### config.mk
export PLATFORM = ihp-sg13g2
export DESIGN_NAME = pulse_gen_prog
export DESIGN_NICKNAME = d
export VERILOG_FILES = /design/src/rtl/pulse_gen_prog.sv
export SDC_FILE = /design/constraint.sdc
export NUM_CORES = 1
export LEC_CHECK = 0
export ABC_AREA = 0
export ABC_CLOCK_PERIOD_IN_PS = 2300
export BUFFER_PORTS_ARGS = -buffer_cell sg13g2_buf_2
export CORE_ASPECT_RATIO = 0.5
export CORE_MARGIN = 22
export CORE_UTILIZATION = 30
export CTS_BUF_LIST = sg13g2_buf_4 sg13g2_buf_8
export CTS_CLUSTER_DIAMETER = 30
export DETAILED_ROUTE_END_ITERATION = 6
export GPL_TIMING_DRIVEN = 0
export PLACE_DENSITY = 0.54
export SLEW_MARGIN = 25
export SYNTH_ARGS = -nofsm -noshare
export SYNTH_HDL_FRONTEND = slang
export SYNTH_SLANG_ARGS = --single-unit
### constraint.sdc
create_clock -name clk -period 2.3 [get_ports clk]
set_input_delay 0 -clock clk [delete_from_list [all_inputs] [get_ports clk]]
set_output_delay 0 -clock clk [all_outputs]
set_load 0.03 [all_outputs]
### src/rtl/pulse_gen_prog.sv
// Programmable period/width pulse generator (periodic or one-shot); optional event counter under PULSE_GEN_PROG_PULSE_CNT_EN.
// Latency: pulse rises on the edge that ends period_q enabled cycles counted from counter=0; outputs are registered.
// Backpressure: none; en pauses counting, load/start take priority over a coincident terminal count.
module pulse_gen_prog #(
    parameter int WIDTH          = 27,
    parameter int DEFAULT_PERIOD = 100000000,
    parameter int PULSE_W        = 1,
    parameter int CNT_W          = 16
) (
    input  logic             clk,
    input  logic             reset,
    input  logic             en,
    input  logic             start,
    input  logic             load,
    input  logic [WIDTH-1:0] period_in,
    input  logic             oneshot,
    output logic             pulse,
`ifdef PULSE_GEN_PROG_PULSE_CNT_EN
    output logic [CNT_W-1:0] pulse_cnt,
`endif
    output logic             busy
);

    localparam logic [WIDTH-1:0] DEF_RAW = WIDTH'(DEFAULT_PERIOD);
    localparam logic [WIDTH-1:0] DEF_P   = (DEF_RAW < WIDTH'(2)) ? WIDTH'(2) : DEF_RAW;
    localparam logic [31:0]      PW32    = PULSE_W;

    function automatic logic [WIDTH-1:0] clamp_period(input logic [WIDTH-1:0] p);
        return (p < WIDTH'(2)) ? WIDTH'(2) : p;
    endfunction

    logic [WIDTH-1:0] counter;
    logic [WIDTH-1:0] period_q;
    logic [WIDTH-1:0] wcnt;
    logic [WIDTH-1:0] wcnt_nxt;
    logic [WIDTH-1:0] eff_w;
    logic             armed;
    logic             fire;

    // Width is capped at period_q-1 so the pulse always drops before the next event.
    always_comb begin
        eff_w = PW32[WIDTH-1:0];
        if (PW32 >= 32'(period_q)) begin
            eff_w = period_q - 1'b1;
        end
    end

    assign fire = armed & en & (counter == period_q - 1'b1) & ~load & ~start;

    always_comb begin
        wcnt_nxt = '0;
        if (fire) begin
            wcnt_nxt = eff_w;
        end else if (wcnt != '0) begin
            wcnt_nxt = wcnt - 1'b1;
        end
    end

    always_ff @(posedge clk or negedge reset) begin
        if (!reset) begin
            counter  <= '0;
            period_q <= DEF_P;
            wcnt     <= '0;
            armed    <= 1'b1;
            pulse    <= 1'b0;
        end else begin
            if (load) begin
                period_q <= clamp_period(period_in);
            end
            if (load || start || fire) begin
                counter <= '0;
            end else if (armed && en) begin
                counter <= counter + 1'b1;
            end
            if (start) begin
                armed <= 1'b1;
            end else if (fire && oneshot) begin
                armed <= 1'b0;
            end
            wcnt  <= wcnt_nxt;
            pulse <= (wcnt_nxt != '0);
        end
    end

    assign busy = armed;

`ifdef PULSE_GEN_PROG_PULSE_CNT_EN
    always_ff @(posedge clk or negedge reset) begin
        if (!reset) begin
            pulse_cnt <= '0;
        end else if (fire) begin
            pulse_cnt <= pulse_cnt + 1'b1;
        end
    end
`endif

endmodule

==> summary.txt, run 1 <==
Placement
  • PortBufs: 33
  • Dpl cells: 610
  • Final GP Congestion: between 0.4 and 0.5
  • Post-DP HPWL: 13.7 mm

Logic synthesis
  • Ys flop type: dfrbpq_1
  • Area leader, netlist: dfrbpq_1
  • Mapped Cells: about 550
  • Yosys reg bits: between 80 and 90
  • Post-synth net total: between 500 and 600
  • Synth top area share: 0.446
  • Syn_area_per_cell: 16.5 um^2
  • Cell variety after synth: 35
  • Synth area leaders: dfrbpq_1, nor2_1, xnor2_1
  • Register area share after synthesis: 0.446
  • Mapped Area: 9110 um^2
  • Yosys warnings: 1

Die
  • Full die area: 48600 um^2
  • Core region area: ~30000 um^2
  • Die Height: about 170 um
  • # IOs: 35
  • # Taps: 0
  • Die X-Extent: around 290 um
  • Rows: 32
  • Initial cell density of the core: 0.306

STA
  • Slew Viols, Final: 0
  • Slew @ Worst Pin: between 300 and 400 ps
  • Skew final: roughly 11 ps
  • Setup Viol. Count Final: 0
  • Setup TNS: 0 ps
  • RSZ-0062 raised after global routing: no
  • Part of the cycle the worst path needs: 0.933
  • Final Hold Vio Count: 0
  • Fmax: roughly 470 MHz
  • Pins over their fanout limit: 1
  • Slew margin rel.: 0.843
  • Minimum clock period: about 2100 ps

Route
  • Residual DRC count: 0
  • First-pass detailed-route iteration total: 4
  • Routed len/inst: about 27 um
  • Post-route ant nets: 0
  • Via density per instance: 6.19
  • Final WL: roughly 18 mm
  • Total number of vias: about 4200
  • 1st-iter DRT viols: roughly 140

Critical path
  • WP data required: roughly 2400 ps
  • WS Path Type: register to register
  • Data arrival time of the worst path: around 2300 ps
  • CP Capture Type: register
  • Type of origin of the critical path: register
  • Critical-path maximum fanout: 6

Clocking
  • Root Driver: buf_8
  • CTS HTree Levels: 4
  • Register clock-pin slew on the reported worst setup and hold paths: 30 ps
  • TritonCTS clock tree: built
  • Clock latency on the worst-skew pair: 240 ps
  • Inserted Clock Buffers: 17
  • Sink Count: 83
  • Max clock buf depth: 2

GRT
  • Vias in the first global route: 4436
  • Grt ovf: 0
  • Initial antenna violation count: 0
  • First-pass GRT wire length: 28.8 mm
  • Gr usage total: 0.0512
  • Largest net degree at the start of global routing: 17

Pwr
  • Max VDD drop: roughly 0.0063 V
  • Leak pwr: 1250 nW
  • Power density over the cells: approximately 300 nW/um^2

Hold path
  • Worst Hold Class: primary input to register

Cells and area
  • FILL cells: roughly 1900
  • Multi-input gate area: between 4000 and 5000 um^2
  • Antenna diode count: 0
  • Cell Count, Final, Fillers Out: 680
  • Fin nets: around 700
  • Layout cell share with drive strength beyond 1: 0.137
  • Register area: 4070 um^2
  • Area delta synth->final: 17.8%

Run status
  • Status: finished with violations
  • Violated checks: max-fanout violations

Flow run
  • Maxcap violations: 0
cell usage in the layout (no fill, tap or decap), types with 2 or more instances in the layout:
cell type       n
a21o_1          6
a21oi_1        30
a221oi_1        2
a22oi_1         3
and2_1          7
and3_1          5
and4_1          7
buf_1          42
buf_16          2
buf_2          42
buf_4           4
buf_8          27
dfrbpq_1       80
dfrbpq_2        3
dlygate4sd3_1  29
inv_1          32
mux2_1         20
nand2_1        29
nand2b_1       10
nand3_1        18
nand3b_1        3
nand4_1        16
nor2_1         70
nor2b_1        16
nor3_1         17
nor3_2          2
nor4_1         16
nor4_2          8
o21ai_1        41
or2_1           7
or3_1           5
or4_1           6
xnor2_1        35
xor2_1         35
per-stage QoR:
stage               instance area (um^2)  utilization  total power (W)  hold slack (ps)  setup slack, ps
floorplan                           9110            -          0.00214             52.7              497
global placement                    9410        0.316          0.00223              123              199
detailed placement                  9590        0.322          0.00224              125             -314
CTS                                10600        0.356          0.00325             62.3             7.69
global route                       10700        0.360          0.00335             99.6             13.2
finish                             10700        0.360          0.00323             72.4              153
final cells by class:
cell class / instances / share of cell area
plain buffers: 31 / 0.0390
clock inverters: 13 / 0.00659
repair buffers: 98 / 0.105
flip-flops and latches: 83 / 0.379
inverters: 19 / 0.00963
clock buffers: 17 / 0.0374
multi-input cells: 419 / 0.423
worst paths after layout:
path / start / to / slack, ps / depth (start not counted)
worst max-delay path: period_q[3] / busy / 150 / 11
worst min-delay path: load / period_q[0] / 70 / 3
worst max register to register: period_q[3] / busy / 150 / 11
worst min register to register: wcnt[26] / wcnt[26] / 300 / 2
max in group asynchronous: reset / counter[12] / 1510 / 4
min in group asynchronous: reset / wcnt[24] / 160 / 2
kinds of logic after synthesis:
family,Yosys count,share of synthesized area
flip-flops,83,0.446
multiplexers,21,0.0420
buffers and inverters,50,0.0573
AO/OA/AOI/OAI,83,0.0874
XOR/XNOR,70,0.111
AND/OR/NAND/NOR,245,0.256
sequential cells by signal (all words and copies together), names as in the netlist:
signal,flops
counter,27
busy,1
wcnt,27
pulse,1
period_q,27
worst max-delay path: stages, from the launching register on:
cell and delay [ps]:
dfrbpq_1 180, buf_8 80, or4_2 230, nor4_2 180, buf_1 110, nand3_1 100, xnor2_1 160, nor4_2 180
and4_1 230, nand3_1 110, a21oi_1 90, dlygate4sd3_1 370
synthesized netlist by cell type, drive strengths merged (5+ instances only):
master,instances
nor2,71
nor2b,17
o21ai,41
nand3,18
buf,31
nor3,19
and2,7
or4,7
or2,7
inv,19
xor2,35
xnor2,35
dfrbpq,83
or3,5
and3,5
a21o,6
a21oi,31
nand2,29
nand2b,10
nand4,16
nor4,24
and4,7
mux2,21
report_power, final:
group | internal [W] | total [W] | switching [W]
logic | 0.000136 | 0.000274 | 0.000138
registers | 0.00195 | 0.00199 | 0.0000349
clock network | 0.000555 | 0.000966 | 0.000410
total | 0.00264 | 0.00323 | 0.000583
timing repair:
action,4_1_cts,5_1_grt
hold buffers,29,0
setup endpoints to repair,34,40
resized for setup,6,17
pin swaps,7,8
setup buffers,7,5
endpoints found under the hold margin,28,0
routing by layer:
metal   up-vias  global-route usage  routed length, um
Metal5        -                   0                  0
Metal4        0                   0                369
Metal3       52              0.0794               7780
Metal2     1938               0.131               9940
Metal1     2216                   -                  -
No activity file was read; power rests on OpenSTA's default activity.
==> inputs of run 2 (changes only) <==
--- a/config.mk
+++ b/config.mk
@@ -6,7 +6,7 @@
 export NUM_CORES = 1
 export LEC_CHECK = 0
 export ABC_AREA = 0
-export ABC_CLOCK_PERIOD_IN_PS = 2300
+export ABC_CLOCK_PERIOD_IN_PS = 2180
 export BUFFER_PORTS_ARGS = -buffer_cell sg13g2_buf_2
 export CORE_ASPECT_RATIO = 0.5
 export CORE_MARGIN = 22
@@ -14,8 +14,9 @@
 export CTS_BUF_LIST = sg13g2_buf_4 sg13g2_buf_8
 export CTS_CLUSTER_DIAMETER = 30
 export DETAILED_ROUTE_END_ITERATION = 6
-export GPL_TIMING_DRIVEN = 0
+export GPL_TIMING_DRIVEN = 1
 export PLACE_DENSITY = 0.54
+export SKIP_LAST_GASP = 1
 export SLEW_MARGIN = 25
 export SYNTH_ARGS = -nofsm -noshare
 export SYNTH_HDL_FRONTEND = slang
==> constraint.sdc (replaced) <==
create_clock -name clk -period 2.18 [get_ports clk]
set_input_delay 0 -clock clk [delete_from_list [all_inputs] [get_ports clk]]
set_output_delay 0 -clock clk [all_outputs]
set_load 0.03 [all_outputs]
==> run 2 against run 1 <==
Against the previous run: the flow still finishes with violations (max-fanout violations); via count shrank 3.6%; wire length down 3.8%; power up 4.7%; utilization shrank 1.2 points; count of clock-buffer cells in the layout unchanged; hold slack improved by 41 ps; die area unchanged; first-iteration DRC count is 3.5% lower; critical path depth is 1 lower; largest cell class unchanged.
==> summary.txt, run 2 (synthesis results as in run 1) <==
Cells and area
  • Area delta synth->final: 13.8% (was 17.8%)
  • Fin nets: 684 (was 702)
  • Multi-input gate area: 4530 um^2 (was 4540 um^2)
  • Register area: 4070 um^2 (about the same)
  • Antenna diode count: 0 (unchanged)
  • Cell Count, Final, Fillers Out: 662 (was 680)
  • Layout cell share with drive strength beyond 1: 0.115 (was 0.137)
  • FILL cells: 1903 (was 1898)
  • Final Core Density: 0.348 (was 0.360)
  • Final instance area: 10400 um^2 (was 10700 um^2)
  • Biggest registers after layout: counter (27), period_q (27), wcnt (27) (unchanged)
  • Most common cell after layout, fill and taps aside: dfrbpq_1 (unchanged)
  • Commonest non-fill, non-tap cells in the layout: dfrbpq_1, nor2_1, o21ai_1, buf_2 (was dfrbpq_1, nor2_1, buf_1, buf_2, o21ai_1)

Critical path
  • Reg2reg end: wcnt[10] (was busy)
  • Type of origin of the critical path: register (unchanged)
  • Crit-path cells: or4_2 -> nor4_2 -> nand2_1 -> mux2_1 -> nor4_2 -> nand4_1 -> o21ai_1 -> buf_2 -> buf_2 -> o21ai_1 (was buf_8 -> or4_2 -> nor4_2 -> buf_1 -> nand3_1 -> xnor2_1 -> nor4_2 -> and4_1 -> nand3_1 -> a21oi_1 -> dlygate4sd3_1)
  • WP data required: 2290 ps (was 2410 ps)
  • Data arrival time of the worst path: 2160 ps (was 2260 ps)
  • WS Path Type: register to register (unchanged)
  • CP max stage delay: 300 ps (was 370 ps)
  • Critical-path maximum fanout: 8 (was 6)
  • CP Capture Type: register (unchanged)
  • Cells on worst reg2reg path: 10 (was 11)
  • Slowest-stage cell, CP: or4_2 (was dlygate4sd3_1)
  • R2R setup slack: 130 ps (was 150 ps)
  • Crit Reg-Reg Startpoint: period_q[3] (unchanged)

STA
  • Final Hold Vio Count: 0 (unchanged)
  • Pins over their fanout limit: 1 (unchanged)
  • Slew margin rel.: 0.857 (was 0.843)
  • Setup Viol. Count Final: 0 (unchanged)
  • Slew Viols, Final: 0 (unchanged)
  • Skew final: 10.1 ps (was 10.7 ps)
  • Minimum clock period: 2050 ps (was 2150 ps)
  • Part of the cycle the worst path needs: 0.940 (was 0.933)
  • Fmax: 488 MHz (was 466 MHz)
  • Setup ws final: 131 ps (was 153 ps)
  • Slew @ Worst Pin: 359 ps (was 394 ps)

Clocking
  • CTS HTree Levels: 4 (unchanged)
  • Max clock buf depth: 2 (unchanged)
  • Inserted Clock Buffers: 17 (unchanged)
  • TritonCTS clock tree: built (unchanged)
  • Root Driver: buf_8 (unchanged)
  • Clock latency on the worst-skew pair: 230 ps (was 240 ps)
  • Register clock-pin slew on the reported worst setup and hold paths: 30 ps (about the same)
  • Sink Count: 83 (unchanged)

Placement
  • Dpl cells: 598 (was 610)
  • Final GP Congestion: 0.465 (was 0.453)
  • Area after DPL: 9350 um^2 (was 9590 um^2)
  • Pre-CTS setup slack: 58.5 ps (was -314 ps)
  • PortBufs: 34 (was 33)
  • Post-DP HPWL: 13.2 mm (was 13.7 mm)

GRT
  • Most used routing layer: Metal2 (unchanged)
  • Metal4 Track Usage GR: 0.000179 (was 0)
  • Vias in the first global route: 4391 (was 4436)
  • Metal2 Use GR: 0.120 (was 0.131)
  • Gr usage total: 0.0486 (was 0.0512)
  • Largest net degree at the start of global routing: 17 (unchanged)
  • Initial antenna violation count: 0 (unchanged)
  • GRT Metal3 Usage: 0.0787 (was 0.0794)
  • First-pass GRT wire length: 27.6 mm (was 28.8 mm)
  • Grt ovf: 0 (unchanged)

Die
  • Full die area: 48600 um^2 (unchanged)
  • # Taps: 0 (unchanged)
  • Die Height: 167 um (unchanged)
  • Die X-Extent: 290 um (unchanged)
  • # IOs: 35 (unchanged)
  • Core region area: 29800 um^2 (unchanged)
  • Rows: 32 (unchanged)
  • Initial cell density of the core: 0.306 (unchanged)

Route
  • Final WL: 17.4 mm (was 18.1 mm)
  • Total number of vias: 4055 (was 4206)
  • Routed len/inst: 26.3 um (was 26.6 um)
  • 1st-iter DRT viols: 137 (was 142)
  • First-pass detailed-route iteration total: 4 (unchanged)
  • Via density per instance: 6.13 (was 6.19)
  • Residual DRC count: 0 (unchanged)
  • Post-route ant nets: 0 (unchanged)

Run status
  • Status: finished with violations (unchanged)
  • Violated checks: max-fanout violations (unchanged)

Pwr
  • Reg power frac: 0.622 (was 0.616)
  • Leak pwr: 1270 nW (was 1250 nW)
  • Max VDD drop: 0.00625 V (was 0.00632 V)
  • Gate power share: 0.079 (was 0.085)
  • Internal Power: 0.00278 W (was 0.00264 W)
  • Net switching power: 0.000605 W (was 0.000583 W)
  • Sw Share: 0.179 (was 0.181)
  • Clock power share: 0.299 (about the same)
  • Power density over the cells: 326 nW/um^2 (was 301 nW/um^2)

Hold path
  • Hold Path Sink: period_q[26] (was period_q[0])
  • WHS Path Cells: 3 (unchanged)
  • Hold_sp: load (unchanged)
  • Worst Hold Class: primary input to register (unchanged)

Flow run
  • Maxcap violations: 0 (unchanged)
## run 2: cell count changes in the layout (fill, tap and decap cells not counted), sizes merged
| cell | before | now |
|---|---|---|
| dlygate4sd3 | 29 | 30 |
| buf | 117 | 98 |
## run 2: area by class of cell
class,instances,area share
inverters,19,0.00997
clock inverters,13,0.00682
repair buffers,111,0.115
multi-input cells,419,0.437
flip-flops and latches,83,0.392
clock buffers,17,0.0387
## run 2: how the worst max path moves through the flow
stage / cells after the start / to / slack (ps) / from
floorplan: 11 / wcnt[23] / 380 / period_q[3]
global placement: 10 / wcnt[18] / 130 / period_q[1]
detailed placement: 10 / wcnt[10] / 60 / period_q[1]
CTS: 10 / wcnt[12] / 70 / period_q[1]
global route: 10 / wcnt[14] / -1 / period_q[3]
finish: 10 / wcnt[10] / 130 / period_q[3]
## run 2: critical path, delay by kind of cell (launching register included)
kind                   cells  cell delay (ps)
AO/OA/AOI/OAI              2              210
multiplexers               1              180
AND/OR/NAND/NOR            5             1040
flip-flops                 1              230
buffers and inverters      2              270
## run 2: power groups by stage
stage | combinational (W) | sequential (W) | clock [W]
global route | 0.000292 | 0.00211 | 0.00109
floorplan | 0.000157 | 0.00210 | 0
CTS | 0.000263 | 0.00210 | 0.00103
detailed placement | 0.000229 | 0.00212 | 0
global placement | 0.000228 | 0.00212 | 0
finish | 0.000266 | 0.00210 | 0.00101
## run 2: stage by stage
step                      setup TNS [ps]  power, W  hold slack, ps
final                                  0   0.00338             114
after global routing               -1.12   0.00349             117
after CTS                              0   0.00340             106
after detailed placement               0   0.00235             122
after global placement                 0   0.00235             120
after floorplan                        0   0.00226            52.7
## run 2: timing repair
item,in CTS,in global routing
setup buffers,0,4
endpoints found under the setup margin,0,39
hold buffers,30,0
endpoints found under the hold margin,29,0
gates resized for setup,0,7
## run 2: per-layer routing
layer   up-vias  routed length, um  part of all wire
Metal4        0                126            0.0072
Metal2     1844               9700              0.56
Metal3       30               7580              0.44
Metal5        -                  0                 0
Metal1     2181                  -                 -
